The PDK used here is IHP SG13G2 with a modified .lib file: the timing, capacitance and power values were changed, while the .lef, .gds and wire RC files are unchanged. All results below are for the modified .lib, and differ from what the original PDK gives.

$ cat src/rtl/mem_arb_pkg.sv
// mem_arb_pkg: shared state, owner and counter-width definitions for mem_arbiter.
package mem_arb_pkg;
   typedef enum logic [1:0] {IDLE, GRANT, RESP} state_t;
   typedef enum logic [1:0] {OWN_NONE, OWN_IF, OWN_DM} owner_t;
   localparam int DSTREAK_W = 4;
endpackage

$ cat src/rtl/mem_arbiter.sv
// mem_arbiter: shares one single-port memory between fetch and data stages,
// data first, with fetch guaranteed a grant after MAX_DSTREAK data wins.
module mem_arbiter
   import mem_arb_pkg::*;
#(
   parameter int ADDR_W      = 32,
   parameter int DATA_W      = 32,
   parameter int MAX_DSTREAK = 4
) (
   input  logic              clk_i,
   input  logic              rst_i,
   input  logic              if_req_i,
   input  logic [ADDR_W-1:0] if_addr_i,
   output logic              if_ack_o,
   output logic [DATA_W-1:0] if_rdata_o,
   input  logic              dm_req_i,
   input  logic              dm_we_i,
   input  logic [ADDR_W-1:0] dm_addr_i,
   input  logic [DATA_W-1:0] dm_wdata_i,
   output logic              dm_ack_o,
   output logic [DATA_W-1:0] dm_rdata_o,
   output logic              mem_req_o,
   output logic              mem_we_o,
   output logic [ADDR_W-1:0] mem_addr_o,
   output logic [DATA_W-1:0] mem_wdata_o,
   input  logic              mem_ack_i,
   input  logic [DATA_W-1:0] mem_rdata_i,
   output logic              stall_o
);
   localparam logic [DSTREAK_W-1:0] MAX_DS = DSTREAK_W'(MAX_DSTREAK);
   state_t                 state_q, state_d;
   owner_t                 owner_q, owner_d;
   logic [DSTREAK_W-1:0]   dstreak_q, dstreak_d;
   logic                   mem_req_q, mem_req_d, mem_we_q, mem_we_d;
   logic [ADDR_W-1:0]      mem_addr_q, mem_addr_d;
   logic [DATA_W-1:0]      mem_wdata_q, mem_wdata_d;
   logic                   if_ack_q, if_ack_d, dm_ack_q, dm_ack_d;
   logic [DATA_W-1:0]      if_rdata_q, if_rdata_d, dm_rdata_q, dm_rdata_d;
   logic                   dm_wins;
   assign dm_wins = dm_req_i & (~if_req_i | (dstreak_q != MAX_DS));
   always_comb begin
      state_d     = state_q;
      owner_d     = owner_q;
      dstreak_d   = dstreak_q;
      mem_req_d   = mem_req_q;
      mem_we_d    = mem_we_q;
      mem_addr_d  = mem_addr_q;
      mem_wdata_d = mem_wdata_q;
      if_ack_d    = 1'b0;
      dm_ack_d    = 1'b0;
      if_rdata_d  = if_rdata_q;
      dm_rdata_d  = dm_rdata_q;
      case (state_q)
         IDLE: begin
            if (dm_wins) begin
               owner_d     = OWN_DM;
               mem_req_d   = 1'b1;
               mem_we_d    = dm_we_i;
               mem_addr_d  = dm_addr_i;
               mem_wdata_d = dm_wdata_i;
               state_d     = GRANT;
               dstreak_d   = (if_req_i && dstreak_q != MAX_DS) ? dstreak_q + 4'd1 : dstreak_q;
            end else if (if_req_i) begin
               owner_d    = OWN_IF;
               mem_req_d  = 1'b1;
               mem_we_d   = 1'b0;
               mem_addr_d = if_addr_i;
               state_d    = GRANT;
               dstreak_d  = '0;
            end
         end
         GRANT: begin
            if (mem_ack_i) begin
               mem_req_d  = 1'b0;
               state_d    = RESP;
               if_ack_d   = (owner_q == OWN_IF);
               dm_ack_d   = (owner_q == OWN_DM);
               if_rdata_d = (owner_q == OWN_IF) ? mem_rdata_i : if_rdata_q;
               dm_rdata_d = (owner_q == OWN_DM) ? mem_rdata_i : dm_rdata_q;
            end
         end
         RESP: begin
            state_d = IDLE;
            owner_d = OWN_NONE;
         end
         default: state_d = IDLE;
      endcase
   end
   always_ff @(posedge clk_i or negedge rst_i) begin
      if (!rst_i) begin
         state_q     <= IDLE;
         owner_q     <= OWN_NONE;
         dstreak_q   <= '0;
         mem_req_q   <= 1'b0;
         mem_we_q    <= 1'b0;
         mem_addr_q  <= '0;
         mem_wdata_q <= '0;
         if_ack_q    <= 1'b0;
         dm_ack_q    <= 1'b0;
         if_rdata_q  <= '0;
         dm_rdata_q  <= '0;
      end else begin
         state_q     <= state_d;
         owner_q     <= owner_d;
         dstreak_q   <= dstreak_d;
         mem_req_q   <= mem_req_d;
         mem_we_q    <= mem_we_d;
         mem_addr_q  <= mem_addr_d;
         mem_wdata_q <= mem_wdata_d;
         if_ack_q    <= if_ack_d;
         dm_ack_q    <= dm_ack_d;
         if_rdata_q  <= if_rdata_d;
         dm_rdata_q  <= dm_rdata_d;
      end
   end
   assign mem_req_o   = mem_req_q;
   assign mem_we_o    = mem_we_q;
   assign mem_addr_o  = mem_addr_q;
   assign mem_wdata_o = mem_wdata_q;
   assign if_ack_o    = if_ack_q;
   assign dm_ack_o    = dm_ack_q;
   assign if_rdata_o  = if_rdata_q;
   assign dm_rdata_o  = dm_rdata_q;
   assign stall_o     = (if_req_i & ~if_ack_q) | (dm_req_i & ~dm_ack_q);
endmodule

$ cat config.mk
export PLATFORM = ihp-sg13g2
export DESIGN_NAME = mem_arbiter
export DESIGN_NICKNAME = d
export VERILOG_FILES = /design/src/rtl/mem_arb_pkg.sv /design/src/rtl/mem_arbiter.sv
export SDC_FILE = /design/constraint.sdc
export NUM_CORES = 1
export LEC_CHECK = 0
export BUFFER_PORTS_ARGS = -buffer_cell sg13g2_buf_4
export CORE_UTILIZATION = 35
export CTS_CLUSTER_SIZE = 7
export DETAILED_ROUTE_END_ITERATION = 7
export LIB_FILES = /design/modified/sg13g2_stdcell_typ_1p20V_25C.lib
export PLACE_DENSITY = 0.63
export SYNTH_ARGS = -nofsm -noshare
export SYNTH_HDL_FRONTEND = slang
export SYNTH_SLANG_ARGS = --single-unit
$ cat constraint.sdc
create_clock -name clk_i -period 1.6 [get_ports clk_i]
set_input_delay 0.08 -clock clk_i [delete_from_list [all_inputs] [get_ports clk_i]]
set_output_delay 0.08 -clock clk_i [all_outputs]
set_load 0.03 [all_outputs]
$ cat ihp-sg13g2_excerpts/config.mk
# Excerpt of ihp-sg13g2/config.mk
# A value set with ?= is a default, which the design's own settings replace.
export DONT_USE_CELLS += \
sg13g2_lgcp_1 \
sg13g2_sighold \
sg13g2_slgcp_1 \
sg13g2_dfrbp_2
export CORE_MARGIN ?= 17.5
export PLACE_DENSITY ?= 0.65
export MIN_ROUTING_LAYER    ?= Metal2
export MAX_ROUTING_LAYER    ?= Metal5
$ cat ihp-sg13g2_excerpts/tech.lef
# Excerpt of ihp-sg13g2/lef/sg13g2_tech.lef
LAYER Metal2
  TYPE ROUTING ;
  DIRECTION VERTICAL ;
  PITCH 0.48 ;
  WIDTH 0.20 ;
END Metal2
LAYER Metal3
  TYPE ROUTING ;
  DIRECTION HORIZONTAL ;
  PITCH 0.42 ;
  WIDTH 0.20 ;
END Metal3
LAYER Metal4
  TYPE ROUTING ;
  DIRECTION VERTICAL ;
  PITCH 0.48 ;
  WIDTH 0.20 ;
END Metal4
LAYER Metal5
  TYPE ROUTING ;
  DIRECTION HORIZONTAL ;
  PITCH 0.42 ;
  WIDTH 0.20 ;
END Metal5
# Excerpt of ihp-sg13g2/lef/sg13g2_stdcell.lef
SITE CoreSite
  CLASS CORE ;
  SIZE 0.48 BY 3.78 ;
END CoreSite
$ cat ihp-sg13g2_excerpts/setRC.tcl
# Excerpt of ihp-sg13g2/setRC.tcl
# Resistance in kohm and capacitance in pF, per um of wire. Final timing uses extracted values instead.
set_layer_rc -layer Metal2 -resistance 2.53519E-03 -capacitance 1.69121E-04
set_layer_rc -layer Metal3 -resistance 1.54329E-03 -capacitance 1.82832E-04
set_layer_rc -layer Metal4 -resistance 6.31424E-04 -capacitance 1.66454E-04
set_layer_rc -layer Metal5 -resistance 6.84051E-04 -capacitance 8.57431E-05
set_wire_rc -signal -resistance 2.07259E-03 -capacitance 1.73072E-04
set_wire_rc -clock -resistance 2.48603E-03 -capacitance 1.44812E-04
$ cat ihp-sg13g2_excerpts/modified/cells.lib
/* Modified .lib (not the original IHP SG13G2 values) */
/* An excerpt, not the whole library; the values are the modified ones that the flow read. It holds,
   for a selection of cell families, the type with the most instances after synthesis (run 1). Some
   cells of the worst setup path after layout (run 1) are included. Delay tables are given for some
   arcs of that path, cut to the rows and columns near its slews and loads. Where several tables fit
   an arc's edges, the slowest sets its delay; tables that set no delay on this path are left out.
   Further tables are examples, with their first few index points only. Everything else is left out.
   */
/* /design/modified/sg13g2_stdcell_typ_1p20V_25C.lib (modified) */
library (sg13g2_stdcell_typ_1p20V_25C) {
  delay_model : table_lookup;
  capacitive_load_unit (1,pf);
  leakage_power_unit : "1pW";
  time_unit : "1ns";
  voltage_unit : "1V";
  nom_voltage : 1.2;
  power_lut_template (POWER_7x7ds1) {
    variable_1 : input_transition_time;
    variable_2 : total_output_net_capacitance;
  }
  lu_table_template (TIMING_DELAY_7x7ds1) {
    variable_1 : input_net_transition;
    variable_2 : total_output_net_capacitance;
  }
  power_lut_template (passive_POWER_7x1ds1) {
    variable_1 : input_transition_time;
  }
  cell (sg13g2_a221oi_1) {
    area : 14.5152;
    cell_leakage_power : 140.492;
    pin (Y) {
      direction : "output";
      function : "!((A1*A2)+(B1*B2)+C1)";
      timing () {
        related_pin : "A2";
        timing_sense : negative_unate;
        timing_type : combinational;
        when : "(A1 * B1 * !B2 * !C1)";
        cell_rise (TIMING_DELAY_7x7ds1) {
          index_1 ("0.0186, 0.0966");
          index_2 ("0.001, 0.0234");
          values ( \
            "0.19098, 0.512429", \
            "0.23971, 0.563183" \
          );
        }
      }
      internal_power () {
        related_pin : "C1";
        rise_power (POWER_7x7ds1) {
          index_1 ("0.0186, 0.0966");
          index_2 ("0.001, 0.0234, 0.039");
          values ( \
            "0.00508405, 0.00551032, 0.00551174", \
            "0.00488859, 0.0051843, 0.00523148" \
          );
        }
      }
    }
    pin (A1) {
      direction : "input";
      capacitance : 0.00311488;
    }
    pin (A2) {
      direction : "input";
      capacitance : 0.00315259;
    }
    pin (B1) {
      direction : "input";
      capacitance : 0.00307076;
    }
    pin (B2) {
      direction : "input";
      capacitance : 0.00317162;
    }
    pin (C1) {
      direction : "input";
      capacitance : 0.0029987;
    }
  }
  cell (sg13g2_and3_1) {
    area : 12.7008;
    cell_leakage_power : 90.9304;
    pin (X) {
      direction : "output";
      function : "(A*B*C)";
      timing () {
        related_pin : "B";
        timing_sense : positive_unate;
        timing_type : combinational;
        cell_fall (TIMING_DELAY_7x7ds1) {
          index_1 ("0.0966, 0.174");
          index_2 ("0.0234, 0.039, 0.0648");
          values ( \
            "0.157964, 0.192544, 0.249064", \
            "0.183416, 0.218051, 0.274725" \
          );
        }
      }
    }
    pin (A) {
      direction : "input";
      capacitance : 0.00225679;
    }
    pin (B) {
      direction : "input";
      capacitance : 0.00223782;
    }
    pin (C) {
      direction : "input";
      capacitance : 0.00224501;
    }
  }
  cell (sg13g2_buf_1) {
    area : 7.2576;
    pin (X) {
      direction : "output";
      function : "A";
      timing () {
        related_pin : "A";
        timing_sense : positive_unate;
        timing_type : combinational;
        cell_fall (TIMING_DELAY_7x7ds1) {
          index_1 ("0.0966, 0.174, 0.3294");
          index_2 ("0.0234, 0.039");
          values ( \
            "0.152086, 0.189481", \
            "0.174906, 0.212419", \
            "0.20821, 0.245621" \
          );
        }
      }
    }
    pin (A) {
      direction : "input";
      capacitance : 0.00183335;
    }
  }
  cell (sg13g2_buf_8) {
    area : 23.5872;
    cell_leakage_power : 436.395;
    pin (X) {
      direction : "output";
      function : "A";
    }
    pin (A) {
      direction : "input";
      capacitance : 0.00693828;
    }
  }
  cell (sg13g2_dfrbpq_1) {
    area : 48.9888;
    cell_leakage_power : 372.677;
    pin (Q) {
      direction : "output";
      function : "IQ";
      timing () {
        related_pin : "CLK";
        timing_sense : non_unate;
        timing_type : rising_edge;
        cell_rise (TIMING_DELAY_7x7ds1) {
          index_1 ("0.0186, 0.0966");
          index_2 ("0.001, 0.0234");
          values ( \
            "0.15006, 0.212694", \
            "0.186128, 0.249314" \
          );
        }
      }
    }
    pin (CLK) {
      direction : "input";
      capacitance : 0.00282507;
      internal_power () {
        rise_power (passive_POWER_7x1ds1) {
          index_1 ("0.0186, 0.0966, 0.174");
          values ( \
            "0.0101631, 0.00980766, 0.00983195" \
          );
        }
      }
    }
    pin (D) {
      direction : "input";
      capacitance : 0.00144801;
    }
    pin (RESET_B) {
      direction : "input";
      capacitance : 0.00518839;
    }
    ff (IQ,IQN) {
      clear : "RESET_B'";
      clocked_on : "CLK";
      next_state : "D";
    }
  }
  cell (sg13g2_inv_1) {
    area : 5.4432;
    cell_leakage_power : 49.1425;
    pin (Y) {
      direction : "output";
      function : "!(A)";
      timing () {
        related_pin : "A";
        timing_sense : negative_unate;
        timing_type : combinational;
        cell_rise (TIMING_DELAY_7x7ds1) {
          index_1 ("0.0186, 0.0966");
          index_2 ("0.001, 0.0234, 0.039");
          values ( \
            "0.0329035, 0.135835, 0.205019", \
            "0.0637334, 0.203806, 0.275747" \
          );
        }
      }
    }
    pin (A) {
      direction : "input";
      capacitance : 0.00229396;
    }
  }
  cell (sg13g2_mux2_1) {
    area : 18.144;
    cell_leakage_power : 152.73;
    pin (X) {
      direction : "output";
      function : "(!S*A0)+(S*A1)";
      timing () {
        related_pin : "A0";
        timing_sense : positive_unate;
        timing_type : combinational;
        cell_rise (TIMING_DELAY_7x7ds1) {
          index_1 ("0.0186, 0.0966, 0.174");
          index_2 ("0.001, 0.0234, 0.039");
          values ( \
            "0.0972031, 0.184091, 0.238706", \
            "0.140898, 0.228195, 0.282929", \
            "0.170631, 0.259027, 0.313937" \
          );
        }
      }
      internal_power () {
        related_pin : "S";
        rise_power (POWER_7x7ds1) {
          index_1 ("0.0186, 0.0966");
          index_2 ("0.001, 0.0234, 0.039");
          values ( \
            "0.00835063, 0.00870078, 0.00872608", \
            "0.0082666, 0.00859899, 0.00865272" \
          );
        }
      }
    }
    pin (A0) {
      direction : "input";
      capacitance : 0.00197419;
    }
    pin (A1) {
      direction : "input";
      capacitance : 0.00204807;
    }
    pin (S) {
      direction : "input";
      capacitance : 0.00358572;
    }
  }
  cell (sg13g2_nand2_1) {
    area : 7.2576;
    cell_leakage_power : 80.4331;
    pin (Y) {
      direction : "output";
      function : "!(A*B)";
    }
    pin (A) {
      direction : "input";
      capacitance : 0.00230874;
    }
    pin (B) {
      direction : "input";
      capacitance : 0.0023825;
    }
  }
  cell (sg13g2_nand3_1) {
    area : 9.072;
    pin (Y) {
      direction : "output";
      function : "!(A*B*C)";
      timing () {
        related_pin : "B";
        timing_sense : negative_unate;
        timing_type : combinational;
        cell_fall (TIMING_DELAY_7x7ds1) {
          index_1 ("0.0966, 0.174");
          index_2 ("0.001, 0.0234");
          values ( \
            "0.091196, 0.256525", \
            "0.110902, 0.292803" \
          );
        }
      }
    }
    pin (A) {
      direction : "input";
      capacitance : 0.00230382;
    }
    pin (B) {
      direction : "input";
      capacitance : 0.00240759;
    }
    pin (C) {
      direction : "input";
      capacitance : 0.00238334;
    }
  }
  cell (sg13g2_nor2_1) {
    area : 7.2576;
    cell_leakage_power : 77.1189;
    pin (Y) {
      direction : "output";
      function : "!(A+B)";
    }
    pin (A) {
      direction : "input";
      capacitance : 0.00319271;
    }
    pin (B) {
      direction : "input";
      capacitance : 0.00306501;
    }
  }
  cell (sg13g2_nor2b_2) {
    area : 12.7008;
    pin (Y) {
      direction : "output";
      function : "!(A+!B_N)";
      timing () {
        related_pin : "B_N";
        timing_sense : positive_unate;
        timing_type : combinational;
        cell_rise (TIMING_DELAY_7x7ds1) {
          index_1 ("0.0186, 0.0966");
          index_2 ("0.001, 0.0468, 0.078");
          values ( \
            "0.125692, 0.342371, 0.486048", \
            "0.186534, 0.403403, 0.547536" \
          );
        }
      }
    }
    pin (A) {
      direction : "input";
      capacitance : 0.00595523;
    }
    pin (B_N) {
      direction : "input";
      capacitance : 0.00281449;
    }
  }
  cell (sg13g2_o21ai_1) {
    area : 9.072;
    cell_leakage_power : 116.509;
    pin (Y) {
      direction : "output";
      function : "!((A1+A2)*B1)";
      timing () {
        related_pin : "A1";
        timing_sense : negative_unate;
        timing_type : combinational;
        cell_rise (TIMING_DELAY_7x7ds1) {
          index_1 ("0.0186, 0.0966");
          index_2 ("0.001, 0.0234, 0.039");
          values ( \
            "0.0655047, 0.219154, 0.324364", \
            "0.0934413, 0.250911, 0.356399" \
          );
        }
      }
    }
    pin (A1) {
      direction : "input";
      capacitance : 0.00276467;
    }
    pin (A2) {
      direction : "input";
      capacitance : 0.00273929;
    }
    pin (B1) {
      direction : "input";
      capacitance : 0.0026319;
    }
  }
  cell (sg13g2_or4_1) {
    area : 14.5152;
    cell_leakage_power : 86.8763;
    pin (X) {
      direction : "output";
      function : "(A+B+C+D)";
      timing () {
        related_pin : "A";
        timing_sense : positive_unate;
        timing_type : combinational;
        cell_rise (TIMING_DELAY_7x7ds1) {
          index_1 ("0.0186, 0.0966, 0.174");
          index_2 ("0.001, 0.0234, 0.039");
          values ( \
            "0.113484, 0.230481, 0.304712", \
            "0.185858, 0.302598, 0.376854", \
            "0.23587, 0.354685, 0.42867" \
          );
        }
      }
    }
    pin (A) {
      direction : "input";
      capacitance : 0.00263961;
    }
    pin (B) {
      direction : "input";
      capacitance : 0.00254709;
    }
    pin (C) {
      direction : "input";
      capacitance : 0.00251368;
    }
    pin (D) {
      direction : "input";
      capacitance : 0.00242994;
    }
  }
}
# results with the modified .lib
The excerpt's cells in the synthesized netlist (run 1)
{ "synth_cell_usage": {"columns": ["cell_type", "count", "area_um2"], "rows": [
  ["dfrbpq_1", 140, 6858.4],
  ["mux2_1", 92, 1669.2],
  ["inv_1", 69, 375.6],
  ["nor2_1", 35, 254.0],
  ["a221oi_1", 32, 464.5],
  ["buf_8", 10, 235.9],
  ["o21ai_1", 7, 63.5],
  ["nand2_1", 5, 36.3],
  ["nand3_1", 4, 36.3],
  ["nor2b_2", 2, 25.4],
  ["or4_1", 1, 14.5],
  ["and3_1", 1, 12.7],
  ["buf_1", 1, 7.3],
  ["types not in the excerpt (14)", 39, 526.2],
  ["total", 438, 10579.8]
]} }

Slew, load and delay along the final worst setup path (run 1)
With extracted wires. A load is pins plus wire; the timer also models wire resistance, so a delay can differ from the table's value at that load.
{ "layout_path_start": {"kind": "register to register", "launch_clk_at_ns": 0.3586} }
{ "layout_path_arcs": {"columns": ["cell_type", "arc", "edges", "wire_delay_in_ns", "input_slew_ns", "fanout", "load_cap_pF", "cell_delay_ns"], "rows": [
  ["dfrbpq_1", "CLK->Q", "rise->rise", 0.0000, 0.0245, 5, 0.0198, 0.2054],
  ["nor2b_2", "B_N->Y", "rise->rise", 0.0003, 0.0844, 2, 0.0108, 0.2236],
  ["nand3_1", "B->Y", "rise->fall", 0.0001, 0.1137, 3, 0.0130, 0.1860],
  ["and3_1", "B->X", "fall->fall", 0.0002, 0.1583, 8, 0.0348, 0.2029],
  ["buf_1", "A->X", "fall->fall", 0.0010, 0.1125, 6, 0.0264, 0.1638],
  ["a221oi_1", "A2->Y", "fall->rise", 0.0002, 0.0945, 1, 0.0087, 0.3494]
]} }
{ "layout_capture": {"arrival_time_ns": 1.6916, "required_time_ns": 1.7722, "slack_ns": 0.0805} }

# results with the modified .lib
==> flow_summary.json, run 1 <==
{
  "yosysTopAreaCell": "dfrbpq_1",
  "io_buffers": 266,
  "total_power_mw": 15.5,
  "dr.pass1.iters": 4,
  "setup_viol": 0,
  "nWellTaps": 0,
  "core-area_um2": 29500,
  "yosysSeqAreaShare_pct": 64.8,
  "worst_clock_skew_ps": 18.1,
  "start_util_pct": 35.9,
  "drtAntennaViolNets": 0,
  "synth_area_um2": 10600,
  "wl_metal2_um": 14800,
  "gp_congestion": 0.613,
  "end_kind": "register",
  "slew_violations": 0,
  "clockRootBuffer": "buf_8",
  "ir_worst_vdd_uv": 11100,
  "r2r_setup_slack_ps": 80,
  "rr_startpoint": "dstreak_q[2]",
  "maxUsedRoutingLayer": "Metal5",
  "yosys-top-cells-area": "dfrbpq_1 65%, mux2_1 16%, a221oi_1 4.4%, inv_1 3.5%, nor2_1 2.4%",
  "rows": 45,
  "first_global_vias": 5831,
  "ys_types": 27,
  "relSlewSlack_pct": 89.0,
  "drv_fanout": 1,
  "ys.flop_type": "dfrbpq_1",
  "drt-initial-drc-count": 174,
  "antenna_found_initial": 0,
  "boundaryPins": 267,
  "cts_sinks": 140,
  "cts_buffers": 49,
  "r2r_end": "mem_addr_o[7]",
  "worstPathMaxFanout": 8,
  "path_clk_slew_ps": 30,
  "crit_required_ps": 1770,
  "status": "finished with violations",
  "final_layout_size_suffix_gt1_share_pct": 37.8,
  "dieArea_um2": 43600,
  "areaGrowthSynthToFinish_pct": 72.7,
  "via_per_inst": 5.47,
  "clkLatencyLatePin_ps": 380,
  "drc": 0,
  "cts_tree": "built",
  "critPathLaunchType": "register",
  "crit_arrival_ps": 1690,
  "hold_start": "if_addr_i[15]",
  "synthCells": 438,
  "final_nets": 1058,
  "antenna_cells": 0,
  "synth_nets": 572,
  "period_share_pct": 95.0,
  "track_usage_pct": 9.10,
  "hold-path-endpoint": "mem_addr_o[15]",
  "clock_path_buffers": 3,
  "critPathKind": "reg2reg",
  "maxCapViolCount": 0,
  "finalWorstSetupSlack_ps": 80.5,
  "synthTopCellsByCount": "140 x dfrbpq_1, 92 x mux2_1, 69 x inv_1, 35 x nor2_1, 32 x a221oi_1",
  "max_freq_ghz": 0.658,
  "worstHoldPathCells": 3,
  "final_hold_viol_count": 0,
  "overflow": 0,
  "p_leak_nw": 772,
  "grt_max_degree": 17,
  "synth_warnings": 1,
  "violations": "fanout limit",
  "die_h_um": 209,
  "powerDensity_nw_per_um2": 846,
  "hold_class": "in2reg",
  "h-tree-depth": 5,
  "die_w_um": 209,
  "dr_wl_metal3_um": 14600,
  "worst_pin_slew_ps": 277,
  "synth_most_common_cell": "dfrbpq_1",
  "ys_ff_latch": 140,
  "wl_per_cell_um": 31.9,
  "grt_pass1_wl_um": 45100,
  "wl_metal4_um": 432,
  "syn_area_per_cell_um2": 24.2,
  "synth_top_area_share_pct": 64.8,
  "rr_worst_depth": 5,
  "dp_hpwl_um": 21200,
  "preCtsSetupSlack_ps": 53.0,
  "dr_total_vias": 5108,
  "wl_um": 29800,
  "min_period_ps": 1520
}
-- per-layer routing --
layer | global-route usage, % | vias to the layer above
Metal5 | 0 | -
Metal4 | 0.191 | 2
Metal3 | 15.6 | 74
Metal2 | 21.1 | 2451
Metal1 | - | 2581
-- cells in the final DEF, fill, tap and decap left out --
cell           count
nor3_2             2
dlygate4sd3_1    128
nand4_1            2
or4_1              1
a21o_1             5
nor2b_2            3
a221oi_1          32
and3_1             1
inv_2              1
nand2b_1           1
buf_16            16
buf_8             33
mux2_1            92
dfrbpq_1         140
nor2_2             2
buf_1             56
buf_4            278
mux2_2             6
nand2_1            5
nor4_1             1
nor2b_1            1
inv_1             69
nor2_1            35
a21oi_1            1
buf_2             10
nand3_1            4
nand2_2            2
o21ai_1            7
-- how the worst max path moves through the flow --
| stage | end | depth (start not counted) | from | slack (ps) |
|---|---|---|---|---|
| 2_1_floorplan | dm_rdata_o[10] | 6 | state_q[1] | 340 |
| 3_3_place_gp | mem_addr_o[25] | 7 | state_q[1] | 180 |
| 3_5_place_dp | mem_addr_o[11] | 6 | state_q[1] | 50 |
| 4_1_cts | mem_addr_o[11] | 6 | state_q[1] | 60 |
| 5_1_grt | mem_addr_o[8] | 5 | dstreak_q[1] | -40 |
| 6_report | mem_addr_o[7] | 5 | dstreak_q[2] | 80 |
-- metrics by stage --
step	hold WS, ps	area [µm²]	instances	util [%]	setup TNS (ps)
5_1_grt	11.6	18300	934	62.0	-61.9
6_report	13.5	18300	934	62.0	0
3_3_place_gp	303	14500	739	49.0	0
2_1_floorplan	173	10600	438	-	0
4_1_cts	0.372	18200	929	61.8	0
3_5_place_dp	305	14500	740	49.1	0
-- where the power goes --
group | switching [mW] | internal [mW]
clock | 1.17 | 2.64
sequential | 0.606 | 6.28
combinational | 2.49 | 2.26
total | 4.27 | 11.2
-- registers in the layout, indices dropped and copies added, names as in the netlist --
signal	flops
dm_ack_o	1
dm_rdata_o	32
dstreak_q	4
if_ack_o	1
if_rdata_o	32
mem_addr_o	32
mem_req_o	1
mem_wdata_o	32
mem_we_o	1
owner_q	2
state_q	2
-- critical path: stages (launching register included) --
cell and delay (ps):
dfrbpq_1 210, nor2b_2 220, nand3_1 190, and3_1 200, buf_1 160, a221oi_1 350
-- final cells by class --
| class | count | area (µm²) |
|---|---|---|
| sequential | 140 | 6860 |
| clock buffer | 61 | 1680 |
| multi-input combinational | 203 | 2910 |
| inverter | 70 | 383 |
| fill | 1338 | 11200 |
| timing repair buffer | 460 | 6450 |
-- logic make-up after synthesis --
| group | share of synthesized area (%) |
|---|---|
| simple gates | 4.87 |
| flops | 64.8 |
| mux | 16.9 |
| compound gates | 5.68 |
| buf+inv | 7.72 |
-- what timing repair did --
action | 4_1_cts | 5_1_grt
endpoints found under the setup margin | 0 | 22
endpoints found under the hold margin | 131 | 0
setup buffers | 0 | 5
resized for setup | 0 | 4
hold buffers | 128 | 0
Note: power is estimated with default switching activity, not from simulation.
==> run 2, diff against run 1 <==
==> constraint.sdc (replaced) <==
create_clock -name clk_i -period 1.95 [get_ports clk_i]
set_input_delay 0.0975 -clock clk_i [delete_from_list [all_inputs] [get_ports clk_i]]
set_output_delay 0.0975 -clock clk_i [all_outputs]
set_load 0.03 [all_outputs]
# results with the modified .lib
==> run 2 against run 1 <==
Against the previous run:
- the flow finishes with violations (hold timing, fanout limit)
- count of clock-buffer cells in the layout is the same
- non-clock buffer count shrank 8
- clock skew grew 7.8 ps
- power shrank 17%
- sequential cell count is the same
- critical endpoint is now mem_addr_o[14]
==> flow_summary.json, run 2 (same netlist as run 1, synthesis figures left out) <==
{
  "status": "finished with violations",
  "violations": "hold timing, fanout limit",
  "wl_per_cell_um": 31.2,
  "setup_viol": 0,
  "final_util_pct": 61.5,
  "dr_wl_metal3_um": 14300,
  "drt-initial-drc-count": 189,
  "final_layout_size_suffix_gt1_share_pct": 37.9,
  "antenna_found_initial": 0,
  "path_clk_slew_ps": 30,
  "whs_ps": -14.1,
  "crit_arrival_ps": 2090,
  "worst_pin_slew_ps": 393,
  "drc": 0,
  "dr_total_vias": 4996,
  "wl_um": 28900,
  "critPathKind": "reg2reg",
  "crit_required_ps": 2200,
  "powerDensity_nw_per_um2": 704,
  "seq_area_um2": 6860,
  "overflow": 0,
  "p_comb_share_pct": 31.3,
  "worst_clock_skew_ps": 25.9,
  "grt_max_degree": 17,
  "cts_sinks": 140,
  "io_buffers": 266,
  "end_kind": "register",
  "max_freq_ghz": 0.543,
  "switching_share_pct": 27.4,
  "start_util_pct": 35.9,
  "grt_pass1_wl_um": 43400,
  "preCtsSetupSlack_ps": 367,
  "critPathLaunchType": "register",
  "areaGrowthSynthToFinish_pct": 71.4,
  "die_w_um": 209,
  "drv_fanout": 1,
  "clkPwrFrac_pct": 24.5,
  "final_hold_viol_count": 1,
  "clockRootBuffer": "buf_8",
  "wl_metal4_um": 342,
  "p_sw_mw": 3.50,
  "gp_congestion": 0.619,
  "nWellTaps": 0,
  "finalWorstSetupSlack_ps": 109,
  "dp_hpwl_um": 21100,
  "p_leak_nw": 782,
  "die_h_um": 209,
  "layout_commonest_cell": "buf_4",
  "final_nets": 1050,
  "core-area_um2": 29500,
  "boundaryPins": 267,
  "min_period_ps": 1840,
  "clock_path_buffers": 3,
  "worstPathMaxFanout": 8,
  "rows": 45,
  "wl_metal2_um": 14300,
  "via_per_inst": 5.40,
  "track_usage_pct": 8.78,
  "final_cell_mix": "278 x buf_4, 140 x dfrbpq_1, 120 x dlygate4sd3_1, 92 x mux2_1, 69 x inv_1",
  "first_global_vias": 5695,
  "dr.pass1.iters": 4,
  "seq_power_share_pct": 44.2,
  "multi_input_area_um2": 2900,
  "maxCapViolCount": 0,
  "dieArea_um2": 43600,
  "slew_violations": 0,
  "cts_buffers": 49,
  "period_share_pct": 94.4,
  "antenna_cells": 0,
  "drtAntennaViolNets": 0,
  "ir_worst_vdd_uv": 5330,
  "fillers": 1318,
  "h-tree-depth": 5,
  "cts_tree": "built",
  "total_power_mw": 12.8,
  "relSlewSlack_pct": 84.3,
  "p_int_mw": 9.27,
  "clkLatencyLatePin_ps": 380,
  "maxUsedRoutingLayer": "Metal4",
  "hold_class": "in2reg"
}
## run 2: changes by cell type in the layout (fill, tap and decap cells not counted)
| cell | before | now |
|---|---|---|
| and3_1 | 1 | 0 |
| dlygate4sd3_1 | 128 | 120 |
| buf_1 | 56 | 58 |
| nor2b_2 | 3 | 2 |
| and3_2 | 0 | 1 |
| buf_2 | 10 | 8 |
| nor2b_1 | 1 | 2 |
## run 2: final timing paths
check	startpoint	cells after the start	slack [ps]	end
setup / recovery	state_q[1]	8	110	mem_addr_o[14]
hold reg to reg	dstreak_q[1]	2	320	dstreak_q[1]
hold / removal	if_addr_i[30]	3	-10	mem_addr_o[30]
setup reg to reg	state_q[1]	8	110	mem_addr_o[14]
min in group asynchronous	rst_i	2	90	mem_addr_o[2]
max in group asynchronous	rst_i	4	1270	mem_wdata_o[14]
## run 2: routing by layer
layer	up-vias	GRT usage, %
Metal1	2574	-
Metal2	2360	20.3
Metal3	62	15.3
Metal4	0	0
Metal5	-	0
## run 2: power groups by stage
stage               combinational, mW  clock, mW  sequential [mW]
global placement                 3.70          0             5.66
detailed placement               3.75          0             5.65
floorplan                       0.967          0             6.63
global route                     4.21       3.32             5.75
CTS                              3.99       3.17             5.65
finish                           3.99       3.13             5.64
## run 2: what timing repair did
action                                 CTS  global route
gates resized for setup                  0             8
setup buffers                            0             6
hold buffers                           120             2
setup endpoints to repair                0            18
endpoints found under the hold margin  129             2
## run 2: stage by stage
| step | std cells | setup TNS, ps | area (µm²) |
|---|---|---|---|
| finish | 926 | 0 | 18100 |
| global route | 926 | -34.7 | 18100 |
| CTS | 920 | 0 | 18100 |
| detailed placement | 739 | 0 | 14400 |
| global placement | 739 | 0 | 14400 |
| floorplan | 438 | 0 | 10600 |
## run 2: layout make-up
class,count,share of cell area (%)
sequential,140,37.8
clock buffer,61,9.25
multi-input combinational,203,16.0
inverter,70,2.11
timing repair buffer,452,34.8
## run 2: critical path, stage by stage (launching register included)
cell           delay, ps
dfrbpq_1             220
nor2_2               160
buf_1                130
nand2_2              130
nor2_2               160
buf_1                150
buf_2                150
a221oi_1             160
dlygate4sd3_1        460
==> run 3, diff against run 2 <==
--- a/config.mk
+++ b/config.mk
@@ -7,6 +7,7 @@
 export LEC_CHECK = 0
 export BUFFER_PORTS_ARGS = -buffer_cell sg13g2_buf_4
 export CORE_UTILIZATION = 35
+export CTS_BUF_LIST = sg13g2_buf_4 sg13g2_buf_8
 export CTS_CLUSTER_SIZE = 7
 export DETAILED_ROUTE_END_ITERATION = 7
 export LIB_FILES = /design/modified/sg13g2_stdcell_typ_1p20V_25C.lib
# results with the modified .lib
==> run 3 against run 2 <==
Against the previous run:
- the flow finishes with violations (fanout limit)
- final area decreased by 8.3%
- power decreased by 6.3%
- die area is the same
- non-clock buffer count shrank 73
- global-route usage down 0.76 points
- sequential cell count did not move
- clock power decreased by 18%
- cell count shrank 7.9%
==> flow_summary.json, run 3 (same netlist as run 1, synthesis figures left out) <==
{
  "start_util_pct": 35.9,
  "p_comb_share_pct": 31.5,
  "cts_tree": "built",
  "worst_pin_slew_ps": 385,
  "drt-initial-drc-count": 144,
  "boundaryPins": 267,
  "worst_clock_skew_ps": 4.57,
  "crit_arrival_ps": 1770,
  "final_hold_viol_count": 0,
  "rows": 45,
  "gp_congestion": 0.619,
  "die_h_um": 209,
  "clockRootBuffer": "buf_8",
  "switching_share_pct": 27.9,
  "clkPwrFrac_pct": 21.4,
  "antenna_found_initial": 0,
  "cts_buffers": 49,
  "hold_class": "in2reg",
  "rsz0062_at_grt": "no",
  "p_leak_nw": 838,
  "crit_path_frequent_cell": "buf_1",
  "grt_max_degree": 17,
  "wl_per_cell_um": 31.2,
  "min_period_ps": 1580,
  "seq_power_share_pct": 47.1,
  "violations": "fanout limit",
  "drv_fanout": 1,
  "wl_um": 26600,
  "ir_worst_vdd_uv": 15700,
  "critPathLaunchType": "register",
  "powerDensity_nw_per_um2": 719,
  "period_share_pct": 81.2,
  "whs_ps": 20.0,
  "die_w_um": 209,
  "antenna_cells": 0,
  "drtAntennaViolNets": 0,
  "io_buffers": 266,
  "grt_pass1_wl_um": 39500,
  "end_kind": "register",
  "dp_hpwl_um": 21100,
  "status": "finished with violations",
  "worstPathMaxFanout": 8,
  "first_global_vias": 5274,
  "final_layout_size_suffix_gt1_share_pct": 40.2,
  "dr.pass1.iters": 4,
  "p_sw_mw": 3.34,
  "areaGrowthSynthToFinish_pct": 57.3,
  "critPathKind": "reg2reg",
  "core-area_um2": 29500,
  "cts-resized-gates": 0,
  "overflow": 0,
  "max_freq_ghz": 0.631,
  "finalSetupTns_ps": 0,
  "crit_required_ps": 2140,
  "clock_path_buffers": 3,
  "drc": 0,
  "h-tree-depth": 5,
  "maxCapViolCount": 0,
  "p_int_mw": 8.61,
  "layout_commonest_cell": "buf_4",
  "slowest_stage": "and3_1",
  "final_nets": 977,
  "dieArea_um2": 43600,
  "via_per_inst": 5.41,
  "final_cell_mix": "278 x buf_4, 140 x dfrbpq_1, 92 x mux2_1, 69 x inv_1, 59 x buf_1",
  "path_cells": "nor2b_2 > nand3_1 > and3_1 > buf_1 > buf_1 > mux2_1",
  "slowest_delay_ps": 230,
  "setup_viol": 0,
  "relSlewSlack_pct": 84.7,
  "clkLatencyLatePin_ps": 310,
  "nWellTaps": 0,
  "slew_violations": 0,
  "cts_sinks": 140,
  "dr_total_vias": 4614,
  "path_clk_slew_ps": 20,
  "track_usage_pct": 8.02
}
[run 3: power by group through the flow]
stage | logic (mW) | clock network [mW] | registers (mW)
floorplan | 0.967 | 0 | 6.63
global placement | 3.70 | 0 | 5.66
detailed placement | 3.75 | 0 | 5.65
CTS | 3.78 | 2.60 | 5.65
global route | 3.99 | 2.74 | 5.75
finish | 3.77 | 2.56 | 5.63
[run 3: metrics by stage]
stage / setup WS (ps) / cell area [µm²] / cells / util, % / power [mW]
4_1_cts: 352 / 16200 / 828 / 55.1 / 12.0
6_report: 366 / 16600 / 853 / 56.5 / 12.0
3_3_place_gp: 462 / 14400 / 739 / 49.0 / 9.35
3_5_place_dp: 367 / 14400 / 739 / 49.0 / 9.40
2_1_floorplan: 690 / 10600 / 438 / - / 7.60
5_1_grt: 224 / 16600 / 853 / 56.5 / 12.5
[run 3: final cells by class]
cell class                      count  area, µm²
Fill cell                        1466      12800
Sequential cell                   140       6860
Timing Repair Buffer              379       5160
Multi-Input combinational cell    203       2900
Clock buffer                       61       1330
Inverter                           70        383
[run 3: worst max-delay path, delay by kind of cell, from the launching register on]
kind	cells	cell delay, ps
buffers and inverters	2	410
DFF	1	200
muxes	1	220
and+or+nand+nor	3	630
[run 3: what timing repair did]
item / CTS / global route
endpoints found under the hold margin: 30 / 35
hold buffers: 28 / 25
setup buffers: 0 / 0
[run 3: final timing paths]
check	startpoint	end	slack, ps	cells past startpoint
min reg2reg	dstreak_q[1]	dstreak_q[1]	320	2
max reg2reg	dstreak_q[2]	mem_wdata_o[15]	370	6
min	dm_wdata_i[31]	mem_wdata_o[31]	20	2
min in group asynchronous	rst_i	mem_addr_o[22]	150	2
max	dstreak_q[2]	mem_wdata_o[15]	370	6
max in group asynchronous	rst_i	mem_wdata_o[14]	1220	4
[run 3: metal layers]
metal   track usage, %  routed length, µm
Metal2            16.9              12600
Metal3            15.2              13900
Metal5               0                  0
Metal4               0                 82
